[src/rtl/quickq_bram_sequencer.sv]
// Sorted-store sequencer over a single-port BRAM. Enqueue and dequeue each take 2n+1 busy cycles (n = count),
// then a one-cycle RSP. cmd_ready is high only in IDLE and RSP; commands arriving while busy wait on cmd_valid.
module quickq_bram_sequencer #(
  parameter int KW    = 16,
  parameter int DEPTH = 16,
  parameter int AW    = $clog2(DEPTH)
) (
  input  logic          clk,
  input  logic          rst_n,
  input  logic          cmd_valid,
  output logic          cmd_ready,
  input  logic          cmd_op,
  input  logic [KW-1:0] cmd_key,
  output logic          rsp_valid,
  output logic          rsp_err,
  output logic [KW-1:0] rsp_key,
  output logic [AW:0]   count,
  output logic          empty,
  output logic          full,
  output logic [AW-1:0] ram_addr,
  output logic          ram_we,
  output logic [KW-1:0] ram_wdata,
  input  logic [KW-1:0] ram_rdata
);

  typedef enum logic [3:0] {
    S_IDLE, S_E_RD, S_E_CMP, S_E_APP,
    S_D_HRD, S_D_HCAP, S_D_RD, S_D_WR, S_D_FIN, S_RSP
  } state_t;

  localparam logic [AW:0] LP_DEPTH = DEPTH[AW:0];
  localparam logic [AW:0] LP_ONE   = {{AW{1'b0}}, 1'b1};
  localparam logic [AW:0] LP_TWO   = LP_ONE + LP_ONE;

  state_t        r_state;
  logic [AW:0]   r_i;
  logic [KW-1:0] r_carry;
  logic [AW:0]   r_count;
  logic          r_err;
  logic [KW-1:0] r_rsp_key;

  logic          w_ready;
  logic          w_empty;
  logic          w_full;
  logic          w_swap;
  logic [AW:0]   w_i_inc;
  logic [AW:0]   w_i_inc2;

  assign w_ready  = (r_state == S_IDLE) || (r_state == S_RSP);
  assign w_empty  = (r_count == '0);
  assign w_full   = (r_count == LP_DEPTH);
  // Strict compare: equal keys never swap, so later arrivals stay behind earlier ones.
  assign w_swap   = (r_carry < ram_rdata);
  assign w_i_inc  = r_i + LP_ONE;
  assign w_i_inc2 = r_i + LP_TWO;

  assign cmd_ready = w_ready;
  assign rsp_valid = (r_state == S_RSP);
  assign rsp_err   = (r_state == S_RSP) && r_err;
  assign rsp_key   = r_rsp_key;
  assign count     = r_count;
  assign empty     = w_empty;
  assign full      = w_full;

  always_ff @(posedge clk or negedge rst_n) begin
    if (!rst_n) begin
      r_state   <= S_IDLE;
      r_i       <= '0;
      r_carry   <= '0;
      r_count   <= '0;
      r_err     <= 1'b0;
      r_rsp_key <= '0;
    end else begin
      case (r_state)
        S_IDLE, S_RSP: begin
          r_state <= S_IDLE;
          if (cmd_valid) begin
            r_i     <= '0;
            r_carry <= cmd_key;
            r_err   <= 1'b0;
            if (!cmd_op) begin
              if (w_full) begin
                r_err   <= 1'b1;
                r_state <= S_RSP;
              end else if (w_empty) begin
                r_state <= S_E_APP;
              end else begin
                r_state <= S_E_RD;
              end
            end else begin
              if (w_empty) begin
                r_err   <= 1'b1;
                r_state <= S_RSP;
              end else begin
                r_state <= S_D_HRD;
              end
            end
          end
        end
        S_E_RD: r_state <= S_E_CMP;
        S_E_CMP: begin
          if (w_swap) r_carry <= ram_rdata;
          r_i     <= w_i_inc;
          r_state <= (w_i_inc == r_count) ? S_E_APP : S_E_RD;
        end
        S_E_APP: begin
          r_count <= r_count + LP_ONE;
          r_state <= S_RSP;
        end
        S_D_HRD: r_state <= S_D_HCAP;
        S_D_HCAP: begin
          r_rsp_key <= ram_rdata;
          r_i       <= '0;
          r_state   <= (r_count == LP_ONE) ? S_D_FIN : S_D_RD;
        end
        S_D_RD: r_state <= S_D_WR;
        S_D_WR: begin
          r_i     <= w_i_inc;
          r_state <= (w_i_inc2 == r_count) ? S_D_FIN : S_D_RD;
        end
        S_D_FIN: begin
          r_count <= r_count - LP_ONE;
          r_state <= S_RSP;
        end
        default: r_state <= S_IDLE;
      endcase
    end
  end

  // Address depends only on registered state; only write enable/data look at ram_rdata.
  always_comb begin
    ram_addr  = '0;
    ram_we    = 1'b0;
    ram_wdata = '0;
    case (r_state)
      S_E_RD: ram_addr = r_i[AW-1:0];
      S_E_CMP: begin
        ram_addr  = r_i[AW-1:0];
        ram_we    = w_swap;
        ram_wdata = w_swap ? r_carry : '0;
      end
      S_E_APP: begin
        ram_addr  = r_count[AW-1:0];
        ram_we    = 1'b1;
        ram_wdata = r_carry;
      end
      S_D_RD: ram_addr = w_i_inc[AW-1:0];
      S_D_WR: begin
        ram_addr  = r_i[AW-1:0];
        ram_we    = 1'b1;
        ram_wdata = ram_rdata;
      end
      default: begin
        ram_addr  = '0;
        ram_we    = 1'b0;
        ram_wdata = '0;
      end
    endcase
  end

endmodule
[config.mk]
export PLATFORM = asap7
export DESIGN_NAME = quickq_bram_sequencer
export DESIGN_NICKNAME = d
export VERILOG_FILES = /design/src/rtl/quickq_bram_sequencer.sv
export SDC_FILE = /design/constraint.sdc
export NUM_CORES = 1
export LEC_CHECK = 0
export CORE_MARGIN = 1
export CORE_UTILIZATION = 50
export CORNER = BC
export DETAILED_ROUTE_END_ITERATION = 12
export DONT_BUFFER_PORTS = 1
export PLACE_DENSITY = 0.73
export SYNTH_ARGS = -nofsm -noshare
export SYNTH_HDL_FRONTEND = slang
export SYNTH_SLANG_ARGS = --single-unit
export TNS_END_PERCENT = 10
[constraint.sdc]
# times in ps, capacitances in fF
create_clock -name clk -period 415 [get_ports clk]
set_input_delay 124.5 -clock clk [delete_from_list [all_inputs] [get_ports clk]]
set_output_delay 124.5 -clock clk [all_outputs]
set_load 1 [all_outputs]
==> results of run 1 <==
[worst max-delay path, cell delays in order]
cell and delay [ps]:
XNOR2x2 23, OR4x1 26, OR3x1 25, AO21x1 19, AO21x2 34, AO22x1 30
[final cells by class]
cell class,instances,share of cell area (%)
inverter,51,4.277
tie,47,3.841
timing repair buffer,3,0.4903
sequential,47,33.29
clock buffer,6,1.008
tap,72,3.923
multi-input combinational,269,52.82
clock inverter,2,0.3541
[cell usage after synthesis]
library cell  count  area [um2]
NAND2x1           8      0.6998
AND3x1           33       2.887
AO31x2            1      0.2333
AO21x2           11       1.123
AO21x1           58       5.074
OA21x2            8      0.8165
AOI22x1           2      0.2916
OA211x2           1      0.1166
AO22x1           10       1.312
AO22x2           10       1.458
NOR2x1           23       2.012
OAI21x1           1      0.1166
NOR3x1            1      0.1604
AO221x1           2      0.2916
OAI22x1           4      0.5832
INVx5             1      0.1021
OR4x1             4      0.4082
OR2x2             6      0.5249
BUFx3             1     0.08748
XNOR2x1           1      0.1750
OR3x1            10      0.8748
BUFx6f            8       1.166
MAJx2             1      0.1312
BUFx2            12      0.8748
AO32x1            3      0.3499
AO222x2           2      0.3499
NAND2x2           1      0.1458
XOR2x2            3      0.4811
OA22x2            4      0.5832
INVx1            50       2.187
AOI21x1           3      0.3499
AO211x2           2      0.4666
OR5x1             1      0.1166
AND2x4            1      0.1458
DFFASRHQNx1      47       17.82
AND2x2           32       2.799
TIEHIx1           1     0.04374
AND5x1            1      0.1166
AND4x1            5      0.5103
XNOR2x2          16       2.566
[cells by family (layout without fill, tap and decap cells)]
group | count (synthesis) | after routing | synth area share, %
compound gates | 122 | 122 | 26.74
other cells | 1 | 47 | 0.08653
simple gates | 126 | 126 | 22.56
buf+inv | 72 | 62 | 8.740
fa+ha+maj | 1 | 1 | 0.2596
xor+xnor | 20 | 20 | 6.374
flops | 47 | 47 | 35.25
[power groups by stage]
stage | logic [W] | registers [W] | clock network, W
2_1_floorplan | 0.000626 | 0.000342 | 0
3_3_place_gp | 0.000609 | 0.000378 | 0
3_5_place_dp | 0.000614 | 0.000379 | 0
4_1_cts | 0.000616 | 0.000374 | 0.0000922
5_1_grt | 0.000642 | 0.000382 | 0.0000964
6_report | 0.000616 | 0.000374 | 0.0000911
[routing by layer]
metal	global-route usage, %	vias up	part of all wire, %
M1	-	1356	-
M2	20.66	2032	35
M3	17.68	298	47
M4	2.878	49	13
M5	3.199	0	4.9
M6	0	0	0
M7	0	-	0
[through the flow]
| step | instances | worst slack (ps) |
|---|---|---|
| 2_1_floorplan | 435 | 16.71 |
| 3_3_place_gp | 489 | 11.06 |
| 3_5_place_dp | 489 | 9.067 |
| 4_1_cts | 497 | 9.156 |
| 5_1_grt | 497 | 3.924 |
| 6_report | 497 | 7.824 |
[sequential cells by signal, summed over array words and instances, names as in the netlist]
register / flops
rsp_key: 16
count: 5
r_state: 4
r_err: 1
r_i: 5
r_carry: 16
[worst paths after layout]
| kind | endpoint | from | slack (ps) |
|---|---|---|---|
| min reg2reg | r_err$_DFFE_PN0P_ | r_err$_DFFE_PN0P_ | 39 |
| min in group asynchronous | count[2]$_DFFE_PN0P_ | rst_n | 58 |
| min | r_err$_DFFE_PN0P_ | r_err$_DFFE_PN0P_ | 39 |
| max | ram_wdata[15] | ram_rdata[10] | 8 |
| max in group asynchronous | r_carry[3]$_DFFE_PN0P_ | rst_n | 339 |
| max reg2reg | r_carry[5]$_DFFE_PN0P_ | r_state[0]$_DFF_PN0_ | 125 |
==> run_results.csv, run 1 <==
group,metric,value,unit
route,first_iter_violations,67,
placed_design,place_hpwl,835.8,um
sta,final_min_period_over_clock_period,98.11,%
clock_tree,clk_latency,43,ps
pwr,net-switching-power,0.0004567,W
pwr,totalPowerFinal,0.001081,W
pwr,powerDensity,20200,nW/um2
setup_path,crit_type,"primary input to primary output",
clock_tree,cts_hold_buf,0,
route,viasPerCell,7.515,
route,wl_per_cell,2.239,um
clock_tree,htree_levels,2,
setup_path,worstRegToRegCells,6,
sta,post-route-min-period,407.2,ps
route,routed_wl,1113,um
sta,tightestPinTransition,102.3,ps
grt,grt_overflow,0,
grt,grt_max_degree,48,
clock_tree,clockBufferDepth,2,
clock_tree,clk_pin_slew,33,ps
cells_and_area,fin_area,53.52,um2
synth,ys_warn_count,1,
setup_path,crit_fanout,16,
synth,yosys.cell_types.count,40,
pwr,p_comb_share,57.0,%
cells_and_area,nFillCells,556,
job,cap_violations,0,
synth,ys_seq_area_share,35.25,%
cells_and_area,drive_gt1_share,26.12,%
pwr,p_int,0.0006244,W
setup_path,required,291,ps
outcome,outcome,"completed",
sta,finalMaxSlewViolations,0,
clock_tree,cts.root.buffer_cell,"BUFx2",
synth,syn_area,50.55,um2
sta,setup_violations,0,
pwr,p_sw_share,42.24,%
floorplan,io_pins,83,
route,routedLengthm2,388,um
cells_and_area,seqCellArea,17.82,um2
min_path,hp-class,"flop to flop",
floorplan,die_w,12.05,um
clock_tree,cts_num_sinks,47,
cells_and_area,insertedDiodeCount,0,
min_path,worstHoldPathCells,1,
cells_and_area,multi_input_area,28.27,um2
cells_and_area,final_cell_mix,"AO21x1, INVx1, DFFASRHQNx1, TIEHIx1, AND3x1",
sta,fin_worst_hold_slack,38.94,ps
cells_and_area,syn2layout_area_growth,5.884,%
cells_and_area,final_nets,460,
pwr,max-vdd-ir-drop,0.005351,V
grt,grt_first_pass_wirelength,1725,um
floorplan,core_area,97.10,um2
synth,synth-seq-cells,47,
pwr,leakage,27.55,nW
sta,finClkSkew,4.804,ps
floorplan,start_util,52.06,%
sta,hold_viol,0,
sta,setup_tns,0,ps
pwr,power_frac_seq,34.6,%
clock_tree,numCtsBuffers,5,
floorplan,die_h,12.05,um
route,firstDrtPassIters,4,
clock_tree,cts_setup_buffers,0,
placed_design,place_congestion,0.5718,
floorplan,dieArea,145.3,um2
grt,grt.total_usage,9.066,%
sta,rsz0062_at_grt,"no",
setup_path,cp-end-kind,"primary output",
route,wl_m3,521,um
sta,slew-limit-headroom,68.02,%
route,drc_errors,0,
route,m4_length,149,um
setup_path,cp-start-kind,"primary input",
route,vias,3735,
route,antenna_left,0,
placed_design,portBuffers,0,
cells_and_area,mostFrequentLayoutCell,"AO21x1",
synth,syn_avg_cell_area,0.1299,um2
pwr,pwr-share-clk,8.4,%
synth,syn_inst,389,
cells_and_area,utilization,55.12,%
sta,timing.fmax,2.456,GHz
grt,grt_pass1_vias,3461,
floorplan,rows,36,
placed_design,dpl_cell_area,52.79,um2
setup_path,cp.arrival,283,ps
clock_tree,tritoncts,"done",
clock_tree,ctsResizeCount,0,
(Power assumes the default switching activity.)
==> run 2: changes to the inputs <==
CORE_ASPECT_RATIO = 1.2   (was not set)
SLEW_MARGIN = 0   (was not set)
==> run_results.csv, run 2 (synthesis gave the netlist of run 1 again) <==
group,metric,value,unit
floorplan,dieArea,145.5,um2
clock_tree,cts_hold_buf,0,
floorplan,start_util,51.29,%
sta,timing.fmax,2.475,GHz
placed_design,pre_cts_ws,9.017,ps
sta,worst_slack,10.96,ps
clock_tree,htree_levels,2,
setup_path,cp-start-kind,"primary input",
sta,rsz0062_at_grt,"no",
floorplan,core_area,98.56,um2
sta,finClkSkew,2.916,ps
cells_and_area,insertedDiodeCount,0,
route,vias,3604,
grt,grt_first_pass_wirelength,1754,um
route,viasPerCell,7.137,
sta,setup_tns,0,ps
sta,slew-limit-headroom,67.24,%
clock_tree,ctsResizeCount,0,
floorplan,rows,40,
sta,tightestPinTransition,104.8,ps
cells_and_area,drive_gt1_share,26.12,%
setup_path,cp-end-kind,"primary output",
clock_tree,numCtsBuffers,5,
route,routed_wl,1115,um
grt,grt_pass1_vias,3475,
sta,hold_viol,0,
pwr,leakage,27.84,nW
placed_design,place_congestion,0.5553,
clock_tree,cts_setup_buffers,0,
min_path,hp-class,"flop to flop",
clock_tree,cts.root.buffer_cell,"BUFx4",
job,cap_violations,0,
outcome,outcome,"completed",
cells_and_area,fin_area,54.02,um2
setup_path,crit_type,"primary input to primary output",
placed_design,place_hpwl,831.6,um
setup_path,required,291,ps
clock_tree,clockBufferDepth,2,
cells_and_area,utilization,54.81,%
placed_design,portBuffers,0,
placed_design,dpl_cell_area,53.03,um2
pwr,powerDensity,20390,nW/um2
cells_and_area,final_nets,460,
clock_tree,cts_num_sinks,47,
grt,grt_overflow,0,
pwr,max-vdd-ir-drop,0.004992,V
cells_and_area,final_cell_mix,"AO21x1, INVx1, DFFASRHQNx1, TIEHIx1, AND3x1",
sta,finalMaxSlewViolations,0,
sta,setup_violations,0,
cells_and_area,syn2layout_area_growth,6.864,%
setup_path,crit_fanout,16,
setup_path,cp.arrival,280,ps
sta,final_min_period_over_clock_period,97.36,%
sta,post-route-min-period,404.0,ps
grt,grt.total_usage,9.505,%
cells_and_area,mostFrequentLayoutCell,"AO21x1",
pwr,totalPowerFinal,0.001102,W
floorplan,die_h,13.01,um
clock_tree,clk_latency,44,ps
clock_tree,tritoncts,"done",
route,wl_per_cell,2.208,um
floorplan,io_pins,83,
route,first_iter_violations,117,
route,antenna_left,0,
floorplan,die_w,11.18,um
clock_tree,clk_pin_slew,20,ps
route,firstDrtPassIters,4,
grt,grt_max_degree,48,
route,drc_errors,0,
run 2: stage by stage:
step / cells / hold WS (ps)
global placement: 497 / 38.26
detailed placement: 497 / 38.45
global route: 505 / 39.74
CTS: 505 / 38.52
finish: 505 / 37.92
floorplan: 435 / 36.87
run 2: power by group:
part	internal, W	switching (W)
registers	0.000271	0.000103
logic	0.000322	0.000291
clock network	0.0000573	0.0000565
run 2: worst paths after layout:
path | to | slack (ps) | from | cells after the start
max | ram_wdata[15] | 11 | ram_rdata[14] | 6
min | r_err$_DFFE_PN0P_ | 38 | r_err$_DFFE_PN0P_ | 1
max reg2reg | r_carry[9]$_DFFE_PN0P_ | 126 | r_state[0]$_DFF_PN0_ | 6
min reg2reg | r_err$_DFFE_PN0P_ | 38 | r_err$_DFFE_PN0P_ | 1
max in group asynchronous | r_carry[12]$_DFFE_PN0P_ | 334 | rst_n | 0
min in group asynchronous | r_carry[9]$_DFFE_PN0P_ | 63 | rst_n | 0
run 2: area by class of cell:
cell class	instances	area (um2)
Fill cell	564	44.54
Multi-Input combinational cell	269	28.27
Sequential cell	47	17.82
Tap cell	80	2.333
Inverter	51	2.289
Tie cell	47	2.056
Clock buffer	7	0.9185
Timing Repair Buffer	3	0.2624
Clock inverter	1	0.07290
run 2: layer usage:
layer,vias up,wire length (um),global-route usage (%)
M3,219,544,19.70
M4,53,145,3.974
M5,0,76,4.280
M7,-,0,0
M6,0,0,0
M2,1976,349,18.65
M1,1356,-,-
run 2: critical path: stages:
cell,delay [ps]
XNOR2x2,23
OR3x1,25
OR3x1,25
AO21x1,19
AO21x2,32
AO22x1,29
==> run 3: changes to the inputs <==
==> constraint.sdc (replaced) <==
# times in ps, capacitances in fF
create_clock -name clk -period 415 [get_ports clk]
set_input_delay 20.75 -clock clk [delete_from_list [all_inputs] [get_ports clk]]
set_output_delay 20.75 -clock clk [all_outputs]
set_load 1 [all_outputs]
==> run_results.csv, run 3 (synthesis gave the netlist of run 1 again) <==
group,metric,value,unit
grt,busiest_layer,"M3",
floorplan,dieArea,145.5,um2
sta,final_min_period_over_clock_period,70.66,%
sta,setup_violations,0,
floorplan,rows,40,
clock_tree,tritoncts,"done",
sta,finClkSkew,3.413,ps
route,drc_errors,0,
clock_tree,numCtsBuffers,5,
grt,grtUsagem2,19.63,%
route,viasPerCell,7.083,
clock_tree,clk_latency,44,ps
sta,finalMaxSlewViolations,0,
grt,grt_overflow,0,
sta,worst_slack,121.7,ps
pwr,powerDensity,19430,nW/um2
sta,timing.fmax,3.410,GHz
setup_path,cp-end-kind,"flop",
sta,slew-limit-headroom,47.80,%
floorplan,die_h,13.01,um
setup_path,worst-path-buf-inv,0,
setup_path,required,446,ps
clock_tree,clockBufferDepth,2,
grt,grt.total_usage,9.915,%
setup_path,cp_cell_sequence,"XNOR2x1 -> AND3x1 -> AND2x4 -> AO21x1 -> NAND2x2 -> AO21x2",
placed_design,place_hpwl,819.2,um
pwr,max-vdd-ir-drop,0.004880,V
grt,grt_util_m3,22.03,%
route,first_iter_violations,70,
sta,hold_viol,0,
floorplan,die_w,11.18,um
cells_and_area,final_nets,518,
placed_design,pre_cts_ws,132.9,ps
floorplan,io_pins,83,
setup_path,slowest_delay,75,ps
floorplan,start_util,51.29,%
clock_tree,htree_levels,2,
cells_and_area,insertedDiodeCount,0,
setup_path,cp-start-kind,"flop",
job,cap_violations,0,
cells_and_area,mostFrequentLayoutCell,"BUFx2",
clock_tree,cts_setup_buffers,0,
grt,use_m4,3.666,%
sta,tightestPinTransition,167.0,ps
placed_design,portBuffers,0,
outcome,outcome,"completed",
min_path,hp-class,"primary input to flop",
route,antenna_left,0,
route,wl_per_cell,2.075,um
grt,grt_pass1_vias,3826,
route,routed_wl,1168,um
clock_tree,ctsResizeCount,0,
cells_and_area,final_cell_mix,"BUFx2, AO21x1, INVx1",
cells_and_area,syn2layout_area_growth,14.71,%
setup_path,cp_top_family,"simple AND/OR/NAND/NOR gates",
clock_tree,cts.root.buffer_cell,"BUFx4",
clock_tree,clk_pin_slew,22,ps
clock_tree,cts_num_sinks,47,
setup_path,slowest_stage,"DFFASRHQNx1",
placed_design,place_congestion,0.5617,
setup_path,crit_type,"flop to flop",
grt,grt_max_degree,48,
setup_path,cp.arrival,325,ps
pwr,leakage,30.03,nW
grt,grt_first_pass_wirelength,1851,um
floorplan,core_area,98.56,um2
sta,post-route-min-period,293.3,ps
route,vias,3988,
sta,fin_worst_hold_slack,0.7683,ps
sta,setup_tns,0,ps
setup_path,crit_fanout,17,
cells_and_area,drive_gt1_share,34.99,%
route,firstDrtPassIters,5,
sta,rsz0062_at_grt,"no",
[run 3: per-layer routing]
layer	vias to the layer above	routed length [um]
M5	0	49
M3	307	608
M4	53	156
M6	0	0
M7	-	0
M1	1471	-
M2	2157	354
[run 3: final timing paths]
path	startpoint	to	slack (ps)	cells past startpoint
setup / recovery	r_state[3]$_DFF_PN0_	r_carry[9]$_DFFE_PN0P_	122	6
hold / removal	cmd_key[2]	r_carry[2]$_DFFE_PN0P_	0.8	3
setup reg to reg	r_state[3]$_DFF_PN0_	r_carry[9]$_DFFE_PN0P_	122	6
max in group asynchronous	rst_n	rsp_key[0]$_DFFE_PN0P_	375	1
min in group asynchronous	rst_n	r_i[2]$_DFFE_PN0P_	2	1
hold reg to reg	r_err$_DFFE_PN0P_	r_err$_DFFE_PN0P_	39	1
[run 3: area by class of cell]
type,count,area (um2)
clock buffer,5,0.5103
clock inverter,3,0.2333
fill,551,40.58
inverter,51,2.289
multi-input combinational,269,28.27
sequential,47,17.82
tap,80,2.333
tie,47,2.056
timing repair buffer,61,4.476
[run 3: repair_timing]
item                                   in CTS  in global routing
setup endpoints to repair                   0                  0
hold buffers                               56                  3
endpoints found under the hold margin      72                  3
[run 3: through the flow]
stage          total power [W]  utilization (%)  area, um2  cells
2_1_floorplan        0.0009689                -      52.56    435
3_3_place_gp         0.0009791            53.71      52.94    496
3_5_place_dp         0.0009845            53.71      52.94    496
4_1_cts               0.001122            58.61      57.77    560
5_1_grt               0.001168            58.83      57.98    563
6_report              0.001127            58.83      57.98    563
[run 3: power by group]
group	internal [W]	switching, W	total (W)
Combinational	0.000354	0.000301	0.000655
Sequential	0.000271	0.000106	0.000378
Clock	0.0000333	0.0000605	0.0000938
[run 3: tightest hold or removal path, stage by stage]
cell and delay (ps):
AO21x1 13, AND3x1 12, AO21x1 12
